$ cat src/rtl/q_episode_sequencer.sv
// Time-multiplexes N_EPISODES Q-learning episodes over one shared action-select, Q-update and maze-trial unit.
// Define Q_SEQ_WATCHDOG_EN to add a 255-cycle per-handshake timeout that parks the FSM in FAULT.
module q_episode_sequencer #(
  parameter int N_EPISODES = 11,
  parameter int MAX_STEPS  = 36,
  localparam int EW = $clog2(N_EPISODES + 1),
  localparam int SW = $clog2(MAX_STEPS + 1)
) (
  input  logic          clk,
  input  logic          rst,
  input  logic          init_done,
  input  logic [5:0]    start_state,
  input  logic [5:0]    target_state,
  output logic          maxq_start,
  output logic [5:0]    maxq_state,
  input  logic          maxq_done,
  input  logic [1:0]    maxq_action,
  output logic          upd_start,
  output logic [5:0]    upd_state,
  output logic [1:0]    upd_action,
  input  logic          upd_done,
  output logic          trial_start,
  output logic [5:0]    trial_state,
  output logic [1:0]    trial_action,
  input  logic          trial_done,
  input  logic [5:0]    trial_next,
  output logic [EW-1:0] episode,
  output logic [SW-1:0] step,
  output logic          busy,
  output logic          learn_done,
  output logic          fault
);

  typedef enum logic [2:0] {
    IDLE, EP_CHECK, MAXQ, UPDATE, TRIAL, STEP_END, DONE, FAULT
  } state_t;

  localparam logic [EW-1:0] EP_MAX   = EW'(N_EPISODES);
  localparam logic [SW-1:0] STEP_MAX = SW'(MAX_STEPS);

  state_t      state, nxt;
  logic [5:0]  cur_state;
  logic [1:0]  act;
  logic        fresh;  // first cycle in a wait state: start pulse out, done ignored
  logic        maxq_acc, upd_acc, trial_acc, ep_end, enter_wait, wd_expired;

  assign maxq_acc   = (state == MAXQ)   && !fresh && maxq_done;
  assign upd_acc    = (state == UPDATE) && !fresh && upd_done;
  assign trial_acc  = (state == TRIAL)  && !fresh && trial_done;
  assign ep_end     = (cur_state == target_state) || (step == STEP_MAX);
  assign enter_wait = (nxt != state) && (nxt inside {MAXQ, UPDATE, TRIAL});

`ifdef Q_SEQ_WATCHDOG_EN
  logic [7:0] wdog;
  assign wd_expired = (wdog == 8'hFF);

  always_ff @(posedge clk or posedge rst) begin
    if (rst)
      wdog <= '0;
    else if (enter_wait)
      wdog <= '0;
    else if (state inside {MAXQ, UPDATE, TRIAL})
      wdog <= wdog + 8'd1;
  end
`else
  assign wd_expired = 1'b0;
`endif

  always_ff @(posedge clk or posedge rst) begin
    if (rst) state <= IDLE;
    else     state <= nxt;
  end

  always_comb begin
    nxt = state;
    case (state)
      IDLE:     if (init_done) nxt = EP_CHECK;
      EP_CHECK: if (episode == EP_MAX) nxt = DONE;
                else if (cur_state != target_state) nxt = MAXQ;
      MAXQ:     if (maxq_acc) nxt = UPDATE;
                else if (wd_expired) nxt = FAULT;
      UPDATE:   if (upd_acc) nxt = TRIAL;
                else if (wd_expired) nxt = FAULT;
      TRIAL:    if (trial_acc) nxt = STEP_END;
                else if (wd_expired) nxt = FAULT;
      STEP_END: nxt = ep_end ? EP_CHECK : MAXQ;
      DONE:     nxt = DONE;
      FAULT:    nxt = FAULT;
      default:  nxt = IDLE;
    endcase
  end

  always_comb begin
    maxq_start  = (state == MAXQ)   && fresh;
    upd_start   = (state == UPDATE) && fresh;
    trial_start = (state == TRIAL)  && fresh;
    busy        = !(state inside {IDLE, DONE, FAULT});
    learn_done  = (state == DONE);
`ifdef Q_SEQ_WATCHDOG_EN
    fault       = (state == FAULT);
`else
    fault       = 1'b0;
`endif
  end

  // Counters saturate so their widths never wrap, even if a guard is bypassed.
  always_ff @(posedge clk or posedge rst) begin
    if (rst) begin
      fresh     <= 1'b0;
      cur_state <= '0;
      act       <= '0;
      episode   <= '0;
      step      <= '0;
    end else begin
      fresh <= enter_wait;
      case (state)
        IDLE:
          if (init_done) cur_state <= start_state;
        EP_CHECK:
          if (episode != EP_MAX && cur_state == target_state) begin
            episode   <= episode + EW'(1);
            cur_state <= start_state;
          end
        MAXQ:
          if (maxq_acc) act <= maxq_action;
        TRIAL:
          if (trial_acc) begin
            cur_state <= trial_next;
            if (step != STEP_MAX) step <= step + SW'(1);
          end
        STEP_END:
          if (ep_end) begin
            if (episode != EP_MAX) episode <= episode + EW'(1);
            step      <= '0;
            cur_state <= start_state;
          end
        default: ;
      endcase
    end
  end

  assign maxq_state   = cur_state;
  assign upd_state    = cur_state;
  assign trial_state  = cur_state;
  assign upd_action   = act;
  assign trial_action = act;

endmodule

$ cat config.mk
export PLATFORM = ihp-sg13g2
export DESIGN_NAME = q_episode_sequencer
export DESIGN_NICKNAME = d
export VERILOG_FILES = /design/src/rtl/q_episode_sequencer.sv
export SDC_FILE = /design/constraint.sdc
export NUM_CORES = 1
export LEC_CHECK = 0
export ABC_AREA = 1
export BUFFER_PORTS_ARGS = -buffer_cell sg13g2_buf_2
export CELL_PAD_IN_SITES_DETAIL_PLACEMENT = 1
export CELL_PAD_IN_SITES_GLOBAL_PLACEMENT = 1
export CORE_AREA = 24 24 96 128
export DETAILED_ROUTE_END_ITERATION = 12
export DIE_AREA = 0 0 120 152
export HOLD_SLACK_MARGIN = 0.05
export PLACE_DENSITY_LB_ADDON = 0.1
export SLEW_MARGIN = 20
export SYNTH_ARGS = -nofsm -noshare
export SYNTH_HDL_FRONTEND = slang
export SYNTH_SLANG_ARGS = --single-unit
$ cat constraint.sdc
create_clock -name clk -period 1.35 [get_ports clk]
set_input_delay 0.2025 -clock clk [delete_from_list [all_inputs] [get_ports clk]]
set_output_delay 0.2025 -clock clk [all_outputs]
set_load 0.005 [all_outputs]
## After elaboration in Yosys (flattened, before gate mapping)

Cells that the tools add are included.

| storage, ports and cells | value |
|---|---|
| register bits | 22 |
| bits of input ports | 26 |
| logic and storage cells | 76 |

| operators by class | value |
|---|---|
| add/sub/neg operators | 2 |
| equality and inequality tests | 23 |
| muxes and demuxes | 21 |
| reductions and logical operators | 24 |

Operators by type and width:

| kind | number |
|---|---|
| $mux 6 | 7 |
| $pmux 3 s8 | 1 |
| $pmux 6 s4 | 1 |
| $mux 3 | 6 |
| $eq 3x3->1 const B | 5 |
| $eq 3x2->1 const B | 4 |
| $mux 4 | 3 |
| $pmux 6 s2 | 1 |
| $logic_and 1x1->1 | 11 |
| $ne 2x2->1 const B | 5 |
| $pmux 4 s2 | 1 |
| $reduce_and 4->1 | 2 |
| $add 6x1->6 const B | 1 |
| $eq 6x6->1 | 1 |
| $eq 6x6->1 const B | 1 |
| $ne 6x6->1 | 1 |
| $ne 6x6->1 const B | 1 |
| $reduce_bool 3->1 | 2 |
| $reduce_and 5->1 | 1 |
| $add 4x1->4 const B | 1 |
| $eq 4x4->1 const B | 1 |
| $ne 4x4->1 const B | 1 |
| $reduce_bool 2->1 | 2 |
| $reduce_bool 4->1 | 1 |
| other kinds (8) | 9 |

## Logic depth before layout (Yosys ltp)

Gate-level depths: netlist of the first run.

| depth | value |
|---|---|
| depth in word-level cells | 8 |
| depth in mapped cells | 12 |
| depth with buffers taken out | 11 |

## Worst setup path after synthesis of the first run

Ideal clock, no wire load.

| timing | value |
|---|---|
| path kind | register to register |
| start point | register cur_state[1] (netlist: maxq_state[1]) |
| end point | register cur_state[5] (netlist: maxq_state[5]) |
| setup time | 0.121 ns |
| arrival time | 1.055 ns |
| data required time | 1.229 ns |
| path slack | 0.174 ns |
| cell stages (with the launch flop) | 12 |
| buffers on the path | 1 |
| period minus slack after synthesis | 1.176 ns |
| cell sequence | dfrbpq_1 xnor2_1 nand2_1 nor2_2 nand3_1 nand2_2 and2_2 inv_2 nor3_2 buf_8 nor2_2 a21oi_2 |

| between the ends | value |
|---|---|
| word-level cells in the longest chain between the ends | 4 |
| elaborated cells on any way between the ends | 6 |
| classes of those cells | eq/ne: 3; reduce/logical: 3 |

RTL lines:

| item | line | text |
|---|---|---|
| start: declaration | 42 | `logic [5:0] cur_state;` |
| start signal: assignment | 118 | `if (init_done) cur_state <= start_state;` |
| start signal: assignment | 122 | `cur_state <= start_state;` |
| start signal: assignment | 128 | `cur_state <= trial_next;` |
| $eq 6x6->1 * | 50, 120 |  |
| $logic_and 1x1->1 or $logic_or 1x1->1 (tied branches) | 120, 50 |  |
| $ne 2x2->1 (no source line) | -- |  |
| $reduce_and 5->1 (no source line) * | -- |  |

Every way passes the cells marked *; elsewhere a longest branch is shown, timed or not.
A chain may end at the register's enable or synchronous reset.

## Worst setup path after layout of the first run

| timing | value |
|---|---|
| start point | register state[1] |
| end point | register cur_state[3] (netlist: maxq_state[3]) |

| between the ends | value |
|---|---|
| word-level cells in the longest chain between the ends | 5 |
| elaborated cells on any way between the ends | 13 |
| classes of those cells | eq/ne: 7; mux: 1; reduce/logical: 5 |

RTL lines:

| item | line | text |
|---|---|---|
| start: declaration | 41 | `state_t state, nxt;` |
| start signal: assignment | 71 | `else state <= nxt;` |
| $eq 3x3->1 | 49, 116 |  |
| $logic_and 1x1->1 (2 in series) | 49 | `assign trial_acc = (state == TRIAL) && !fresh && trial_done;` |
| $ne 2x2->1 (no source line) | -- |  |
| $reduce_and 5->1 (no source line) | -- |  |

Several ways; a longest one is shown, not always the timed one.

==> impl_metrics.yaml, run 1 <==
flow_run:
  cap_violations: 0
synthesis:
  synth_cell_types: 27
  yosys.area.top_type_share_pct: 41.5
  synth.most_common_cell: "nand2_1"
  synth-seq-cells: 22
  synth_commonest_cells: "nand2_1 (25), dfrbpq_1 (22), inv_1 (19), buf_1 (16), o21ai_1 (16)"
  synth_cells: 188
  synthFlopType: "dfrbpq_1"
  avgSynthCellArea_um2: 13.8
  syn-cell-area_mm2: 0.00259
  ys.warnings.count: 1
  syn_nets: 214
  yosysTopAreaCell: "dfrbpq_1"
  yosysSeqAreaShare_pct: 41.5
  synth_area_leaders: "dfrbpq_1 (42%), nand2_1 (7.0%), o21ai_1 (5.6%)"
setup_path:
  slowest_stage: "dfrbpq_1"
  startpoint_type: "flop"
  max_stage_delay_ns: 0.24
  end_kind: "flop"
  path_common_cell: "nor2_2"
  worstSetupPathType: "flop to flop"
  crit_path_cell_trace: "nor2_2 > inv_1 > nor2_2 > nand3_1 > and2_2 > inv_2 > nor3_2 > buf_2 > nor2_1 > a21oi_1"
  crit_required_ns: 1.43
  arrival_ns: 1.33
  crit_fanout: 6
  r2r_slack_ns: 0.1
route:
  totalWireLength_um: 6550
  ant_nets: 0
  drt-vias-per-instance: 5.15
  vias: 1329
  drt-initial-drc-count: 91
  drc: 0
  dr.pass1.iters: 5
  wire_per_inst_um: 25.4
sta:
  grt_setup_unrepaired: "true"
  finalHoldViolCount: 0
  fin_skew_ns: 0.00489
  worst_pin_slew_ns: 0.224
  whs_ns: 0.211
  fin_crit_sh_pct: 92.7
  setup_viol: 0
  finalSetupTns_ns: 0
  min_period_ns: 1.25
  fanout_violations: 0
  finalMaxSlewViolations: 0
  worst_slack_ns: 0.0985
  fmax_mhz: 799
  relSlewSlack_pct: 91.1
place:
  gp_congestion: 0.571
  dpl.hpwl_um: 5670
  portBuffers: 62
  dp.cells: 248
  pre_cts_slack_ns: 0.0487
  place_area_mm2: 0.00311
power_and_ir_drop:
  p_leak_nw: 227
  fin_total_pwr_mw: 3.02
  power.density_mw_per_mm2: 933
  max-vdd-ir-drop_mv: 8.14
worst_hold_path:
  hp-class: "primary input to flop"
clock_network:
  ctsHoldBuffers: 0
  cts_root_buffer: "buf_4"
  cts_buffers: 5
  cts.reportedPaths.clkPinSlew_ns: 0.04
  htreeDepth: 2
  tritoncts: "done"
  clkSinkCount: 22
  clock_latency_ns: 0.19
  cts_buffer_depth: 2
grt:
  grt_max_degree: 9
  grt_pass1_vias: 1432
  antenna_found_initial: 0
  grt.overflow.total: 0
  grt_first_pass_wirelength_um: 10100
  track_usage_pct: 5.13
cells_and_area:
  area_growth_pct: 25.0
  fin_cells: 258
  postLayoutCoreUtil_pct: 45.8
  antennaDiodeCount: 0
  nNetsFinal: 284
  final_area_mm2: 0.00324
  layout-drive-gt1-share_pct: 39.5
floorplan:
  die_y_um: 152
  io_pins: 64
  core_mm2: 0.00708
  die_x_um: 120
  nWellTaps: 0
  dieArea_mm2: 0.0182
  start_util_pct: 36.7
  rows: 26
outcome:
  status: "finished, final reports clean"
[cell families after synthesis]
| kind of cell | Yosys count | share of synthesized area [%] |
|---|---|---|
| other cells | 1 | 0.280 |
| buf+inv | 40 | 11.1 |
| mux | 2 | 1.40 |
| compound gates | 29 | 11.3 |
| xor+xnor | 10 | 5.59 |
| simple gates | 84 | 28.7 |
| flops | 22 | 41.5 |
[layout by cell type, fill, tap and decap left out, types with 2 or more instances in the layout]
cell and instances:
nor2_1 12, nor3_2 2, o21ai_1 16, a21oi_1 7, xor2_1 2, dfrbpq_1 15, nand3_1 9, inv_2 3
nand2_2 3, buf_1 16, nor2b_2 2, nand4_1 3, nand2b_1 9, xnor2_1 8, dfrbpq_2 7, nor3_1 3
nand2_1 25, nor2_2 8, buf_4 6, a21oi_2 5, and2_1 2, nor2b_1 4, mux2_1 2, buf_2 64
inv_1 21
[repair_timing]
item,4_1_cts,5_1_grt
endpoints found under the setup margin,0,8
resized for setup,0,11
setup buffers,0,3
[area by class of cell]
type                       count  area, um2
clock inverter                 2       10.9
clock buffer                   5       72.6
fill                         557       3830
inverter                      22        125
multi-input combinational    125       1220
tie                            1       7.26
timing repair buffer          81        711
sequential                    22       1090
[critical path: cells and delay by family, from the launching register on]
family                 cells  cell delay [ns]
AOI/OAI and AO/OA          1             0.04
buffers and inverters      3             0.21
DFF                        1             0.24
and+or+nand+nor            6             0.66
[flip-flops by register name, indices dropped and copies added (netlist names)]
signal and count:
maxq_state 6, step 6, trial_action 2, state 3, episode 4, fresh 1
[metal layers]
layer / track usage, % / part of all wire (%) / up-vias / routed length [um]
Metal3: 7.43 / 41 / 21 / 2700
Metal4: 0 / 2.0 / 0 / 128
Metal2: 13.7 / 57 / 568 / 3730
Metal5: 0 / 0 / - / 0
Metal1: - / - / 740 / -
[path summary, 6_finish.rpt]
check / start / endpoint / cells after the start
min reg2reg: episode[2] / episode[2] / 1
max in group asynchronous: rst / step[2] / 3
min in group asynchronous: rst / maxq_state[0] / 2
min: maxq_action[1] / trial_action[1] / 2
max reg2reg: state[1] / maxq_state[3] / 10
max: state[1] / maxq_state[3] / 10
[power breakdown]
part / switching (mW) / internal, mW / total [mW]
Clock: 0.143 / 0.141 / 0.284
Combinational: 0.684 / 0.621 / 1.30
Sequential: 0.164 / 1.27 / 1.44
Total: 0.991 / 2.03 / 3.02
Note: power is estimated with default switching activity, not from simulation.
==> run 2, diff against run 1 <==
==> constraint.sdc (replaced) <==
create_clock -name clk -period 1.25 [get_ports clk]
set_input_delay 0.1875 -clock clk [delete_from_list [all_inputs] [get_ports clk]]
set_output_delay 0.1875 -clock clk [all_outputs]
set_load 0.005 [all_outputs]
==> impl_metrics.yaml, run 2 (same netlist as run 1, synthesis figures left out) <==
setup_path:
  reg2reg_depth: 11
  crit_fanout: 6
  startpoint_type: "flop"
  r2r_end: "maxq_state[4]"
  arrival_ns: 1.33
  crit_required_ns: 1.32
  r2r_slack_ns: -0.004
  worstSetupPathType: "flop to flop"
  end_kind: "flop"
  critPathCapture: "maxq_state[4]"
  cp-startpoint: "maxq_state[1]"
  r2r_start: "maxq_state[1]"
cells_and_area:
  antennaDiodeCount: 0
  final_common_cell: "buf_2"
  layout-drive-gt1-share_pct: 43.8
  fin_cells: 272
  area_growth_pct: 32.1
  nNetsFinal: 298
  final_area_mm2: 0.00343
  most-common-layout-cells: "buf_2 (68), buf_1 (25), nand2_1 (21), inv_1 (21), o21ai_1 (16)"
clock_network:
  htreeDepth: 2
  cts_buffers: 5
  cts_root_buffer: "buf_4"
  clock_latency_ns: 0.19
  cts_buffer_depth: 2
  clkSinkCount: 22
  tritoncts: "done"
  cts.reportedPaths.clkPinSlew_ns: 0.05
sta:
  grt_setup_unrepaired: "true"
  min_period_ns: 1.25
  worst_slack_ns: -0.00379
  worst_pin_slew_ns: 0.219
  fin_crit_sh_pct: 100
  fmax_mhz: 798
  whs_ns: 0.198
  finalMaxSlewViolations: 0
  fin_skew_ns: 0.00386
  setup_viol: 4
  relSlewSlack_pct: 91.3
  finalHoldViolCount: 0
  fanout_violations: 0
grt:
  track_usage_pct: 5.29
  grt_pass1_vias: 1533
  grt.overflow.total: 0
  grt_max_degree: 9
  antenna_found_initial: 0
  grt_first_pass_wirelength_um: 10400
power_and_ir_drop:
  p_leak_nw: 218
  power.density_mw_per_mm2: 1010
  max-vdd-ir-drop_mv: 6.55
flow_run:
  cap_violations: 0
place:
  place_area_mm2: 0.00315
  dp.cells: 253
  gp_congestion: 0.580
  dpl.hpwl_um: 5800
  portBuffers: 62
floorplan:
  io_pins: 64
  start_util_pct: 36.7
  die_y_um: 152
  dieArea_mm2: 0.0182
  die_x_um: 120
  rows: 26
  core_mm2: 0.00708
  nWellTaps: 0
route:
  drt-vias-per-instance: 5.21
  wire_per_inst_um: 25.5
  dr.pass1.iters: 4
  drt-initial-drc-count: 62
  vias: 1418
  ant_nets: 0
  drc: 0
  totalWireLength_um: 6930
outcome:
  status: "finished, violations left"
  violations: "setup timing"
worst_hold_path:
  hp-class: "primary input to flop"
run 2: cell count changes in the layout (fill, tap and decap cells not counted), sizes merged:
cell / before / now
buf: 86 / 100
run 2: worst min-delay path by stage:
stage	startpoint	endpoint	slack, ns	cells after the start
6_report	maxq_action[1]	trial_action[1]	0.20	2
5_1_grt	maxq_action[1]	trial_action[1]	0.19	2
4_1_cts	maxq_action[0]	trial_action[0]	0.19	2
3_5_place_dp	episode[2]	episode[2]	0.31	1
3_3_place_gp	episode[3]	episode[3]	0.29	2
2_1_floorplan	episode[3]	episode[3]	0.29	2
run 2: final cells by class:
class / count / area [um2]
flip-flops and latches: 22 / 1090
fillers: 544 / 3650
repair buffers: 95 / 846
clock buffers: 5 / 72.6
tie cells: 1 / 7.26
inverters: 22 / 125
multi-input cells: 125 / 1270
clock inverters: 2 / 10.9
run 2: per-layer routing:
layer   share of wire (%)  GRT usage (%)  up-vias  wire [um]
Metal1                  -              -      765          -
Metal2                 58           13.9      643       4020
Metal3                 41           7.87       10       2880
Metal4               0.49              0        0         34
Metal5                  0              0        -          0
run 2: what timing repair did:
item / 4_1_cts / 5_1_grt
setup buffers: 1 / 11
gates resized for setup: 1 / 26
endpoints found under the setup margin: 8 / 15
hold endpoints to repair: 0 / 0
pin swaps: 1 / 11
hold buffers: 0 / 0
run 2: metrics by stage:
step	setup TNS, ns	util (%)	power [mW]	worst slack (ns)
global placement	0	44.6	2.92	0.00691
floorplan	0	-	2.41	0.0742
CTS	0	45.9	3.32	0.00562
finish	-0.00644	48.4	3.45	-0.00379
detailed placement	-0.176	44.6	2.99	-0.0461
global route	-0.673	48.4	3.72	-0.0948
run 2: report_power, final:
part | switching [mW] | internal [mW]
logic | 0.818 | 0.773
registers | 0.174 | 1.38
clock network | 0.161 | 0.152
run 2: worst max-delay path: stages, from the launching register on:
cell and delay [ns]:
dfrbpq_2 0.20, xnor2_1 0.10, nand2_2 0.07, nor2_2 0.09, nand3_1 0.11, nand2_2 0.05
and2_2 0.11, inv_2 0.03, nor3_2 0.16, buf_8 0.13, nor2_2 0.03, a21oi_2 0.05
==> run 3, diff against run 2 <==
--- a/config.mk
+++ b/config.mk
@@ -5,13 +5,12 @@
 export SDC_FILE = /design/constraint.sdc
 export NUM_CORES = 1
 export LEC_CHECK = 0
-export ABC_AREA = 1
 export BUFFER_PORTS_ARGS = -buffer_cell sg13g2_buf_2
 export CELL_PAD_IN_SITES_DETAIL_PLACEMENT = 1
 export CELL_PAD_IN_SITES_GLOBAL_PLACEMENT = 1
-export CORE_AREA = 24 24 96 128
+export CORE_AREA = 24 24 95 126
 export DETAILED_ROUTE_END_ITERATION = 12
-export DIE_AREA = 0 0 120 152
+export DIE_AREA = 0 0 119 150
 export HOLD_SLACK_MARGIN = 0.05
 export PLACE_DENSITY_LB_ADDON = 0.1
 export SLEW_MARGIN = 20
==> impl_metrics.yaml, run 3 <==
route:
  drc: 0
  ant_nets: 0
  totalWireLength_um: 7160
  vias: 1399
  dr.pass1.iters: 4
  drt-initial-drc-count: 79
  wire_per_inst_um: 29.2
  drt-vias-per-instance: 5.71
setup_path:
  slowest_stage: "a221oi_1"
  r2r_end: "maxq_state[5]"
  crit_fanout: 6
  arrival_ns: 1.34
  r2r_start: "maxq_state[4]"
  crit_path_cell_trace: "or2_1 > a221oi_1 > a21oi_2 > a221oi_1 > buf_2 > mux2_1"
  max_stage_delay_ns: 0.21
  cp-startpoint: "maxq_state[4]"
  worstSetupPathType: "flop to flop"
  startpoint_type: "flop"
  r2r_slack_ns: -0.01
  end_kind: "flop"
  crit_required_ns: 1.33
  reg2reg_depth: 6
  path_common_cell: "a221oi_1"
power_and_ir_drop:
  p_comb_share_pct: 6.8
  power.switching_mw: 0.204
  pwr-share-clk_pct: 23.2
  max-vdd-ir-drop_mv: 3.41
  p_leak_nw: 218
  power.density_mw_per_mm2: 402
  seq_power_share_pct: 70.0
  swShare_pct: 15.2
  intPower_mw: 1.14
synthesis:
  synth_cell_types: 31
  yosys.area.top_type_share_pct: 42.0
  synth_cells: 163
  yosysSeqAreaShare_pct: 42.0
  synth.most_common_cell: "dfrbpq_1"
  syn_nets: 189
  yosysTopAreaCell: "dfrbpq_1"
  synth_area_leaders: "dfrbpq_1 (42%), mux2_1 (11%), buf_1 (4.5%)"
  synthFlopType: "dfrbpq_1"
  synth_commonest_cells: "dfrbpq_1 (22), buf_1 (16), mux2_1 (16), nand2_1 (11), o21ai_1 (11)"
  syn-cell-area_mm2: 0.00256
  avgSynthCellArea_um2: 15.7
  synth-seq-cells: 22
  ys.warnings.count: 1
grt:
  track_usage_pct: 5.75
  grt_pass1_vias: 1555
  grt_max_degree: 9
  antenna_found_initial: 0
  grt.overflow.total: 0
  grt_first_pass_wirelength_um: 11100
sta:
  finalSetupTns_ns: -0.0455
  fanout_violations: 0
  min_period_ns: 1.26
  whs_ns: 0.190
  relSlewSlack_pct: 90.8
  finalMaxSlewViolations: 0
  grt_setup_unrepaired: "true"
  fin_crit_sh_pct: 101
  fin_skew_ns: 0.00399
  finalHoldViolCount: 0
  worst_pin_slew_ns: 0.231
  worst_slack_ns: -0.0129
  fmax_mhz: 792
  setup_viol: 6
clock_network:
  cts_buffer_depth: 2
  ctsHoldBuffers: 0
  tritoncts: "done"
  cts.reportedPaths.clkPinSlew_ns: 0.04
  htreeDepth: 2
  cts_root_buffer: "buf_4"
  clkSinkCount: 22
  cts_buffers: 5
  clock_latency_ns: 0.19
floorplan:
  rows: 26
  die_y_um: 150
  io_pins: 64
  core_mm2: 0.00693
  start_util_pct: 37.0
  die_x_um: 119
  nWellTaps: 0
  dieArea_mm2: 0.0179
outcome:
  status: "finished, violations left"
  violations: "setup timing"
worst_hold_path:
  hp-class: "primary input to flop"
  whs_endpoint: "trial_action[1]"
  hold_start: "maxq_action[1]"
  whs_path_depth: 2
flow_run:
  cap_violations: 0
place:
  gp_congestion: 0.573
  pre_cts_slack_ns: -0.105
  portBuffers: 62
  dpl.hpwl_um: 5920
cells_and_area:
  antennaDiodeCount: 0
  layout-drive-gt1-share_pct: 35.1
  nNetsFinal: 271
  final_common_cell: "buf_2"
  num-fill-cells: 521
  area_growth_pct: 30.1
  most-common-layout-cells: "buf_2 (65), buf_1 (27), dfrbpq_1 (17)"
[run 3: kinds of logic (layout without fill, tap and decap cells)]
kind of cell | Yosys count | in the layout | share of synthesized area, %
AO/OA/AOI/OAI | 27 | 27 | 11.2
AND/OR/NAND/NOR | 62 | 62 | 22.2
other | 1 | 1 | 0.283
buffers and inverters | 26 | 108 | 7.86
flip-flops | 22 | 22 | 42.0
XOR/XNOR | 9 | 9 | 5.10
multiplexers | 16 | 16 | 11.3
[run 3: worst max-delay path by stage]
stage                    end  slack (ns)  depth (start not counted)
2_1_floorplan  maxq_state[4]       0.002                          6
3_3_place_gp   maxq_state[5]       -0.04                          7
3_5_place_dp   maxq_state[2]       -0.10                          7
4_1_cts        maxq_state[2]       0.002                          7
5_1_grt        maxq_state[2]       -0.10                          7
6_report       maxq_state[5]       -0.01                          6
[run 3: final cells by class]
| cell class | count | area (um2) | area share [%] |
|---|---|---|---|
| flip-flops and latches | 22 | 1090 | 32.6 |
| tie cells | 1 | 7.26 | 0.218 |
| repair buffers | 94 | 815 | 24.4 |
| clock buffers | 5 | 72.6 | 2.18 |
| inverters | 7 | 38.1 | 1.14 |
| multi-input cells | 114 | 1300 | 39.1 |
| clock inverters | 2 | 10.9 | 0.326 |
[run 3: stage by stage]
stage                     std cells  power, mW  area [um2]  utilization (%)
after global placement          232       1.03        3170             45.7
after detailed placement        232       1.04        3170             45.7
after global routing            245       1.39        3330             48.1
after floorplan                 163      0.987        2570                -
final                           245       1.34        3330             48.1
after CTS                       245       1.35        3310             47.8
[run 3: worst max-delay path: cells and delay by family, from the launching register on]
family                 cells  cell delay (ns)
AO/OA/AOI/OAI              3             0.49
buffers and inverters      1             0.17
flip-flops                 1             0.20
multiplexers               1             0.18
AND/OR/NAND/NOR            1             0.11
[run 3: layer usage]
metal	up-vias	global-route usage (%)	share of wire, %	wire length [um]
Metal5	-	0	0	0
Metal4	0	0.0270	0.43	31
Metal3	8	8.19	41	2910
Metal2	657	15.8	59	4220
Metal1	734	-	-	-
[run 3: power groups by stage]
stage / clock network, mW / logic [mW] / registers (mW)
after floorplan: 0 / 0.0370 / 0.949
after global placement: 0 / 0.0853 / 0.948
after detailed placement: 0 / 0.0884 / 0.948
after CTS: 0.318 / 0.0909 / 0.936
after global routing: 0.349 / 0.102 / 0.936
final: 0.311 / 0.0911 / 0.937
[run 3: what timing repair did]
action,CTS,global route
gates resized for setup,2,8
pin swaps,4,5
setup buffers,6,1
endpoints found under the setup margin,6,13
endpoints found under the hold margin,0,0
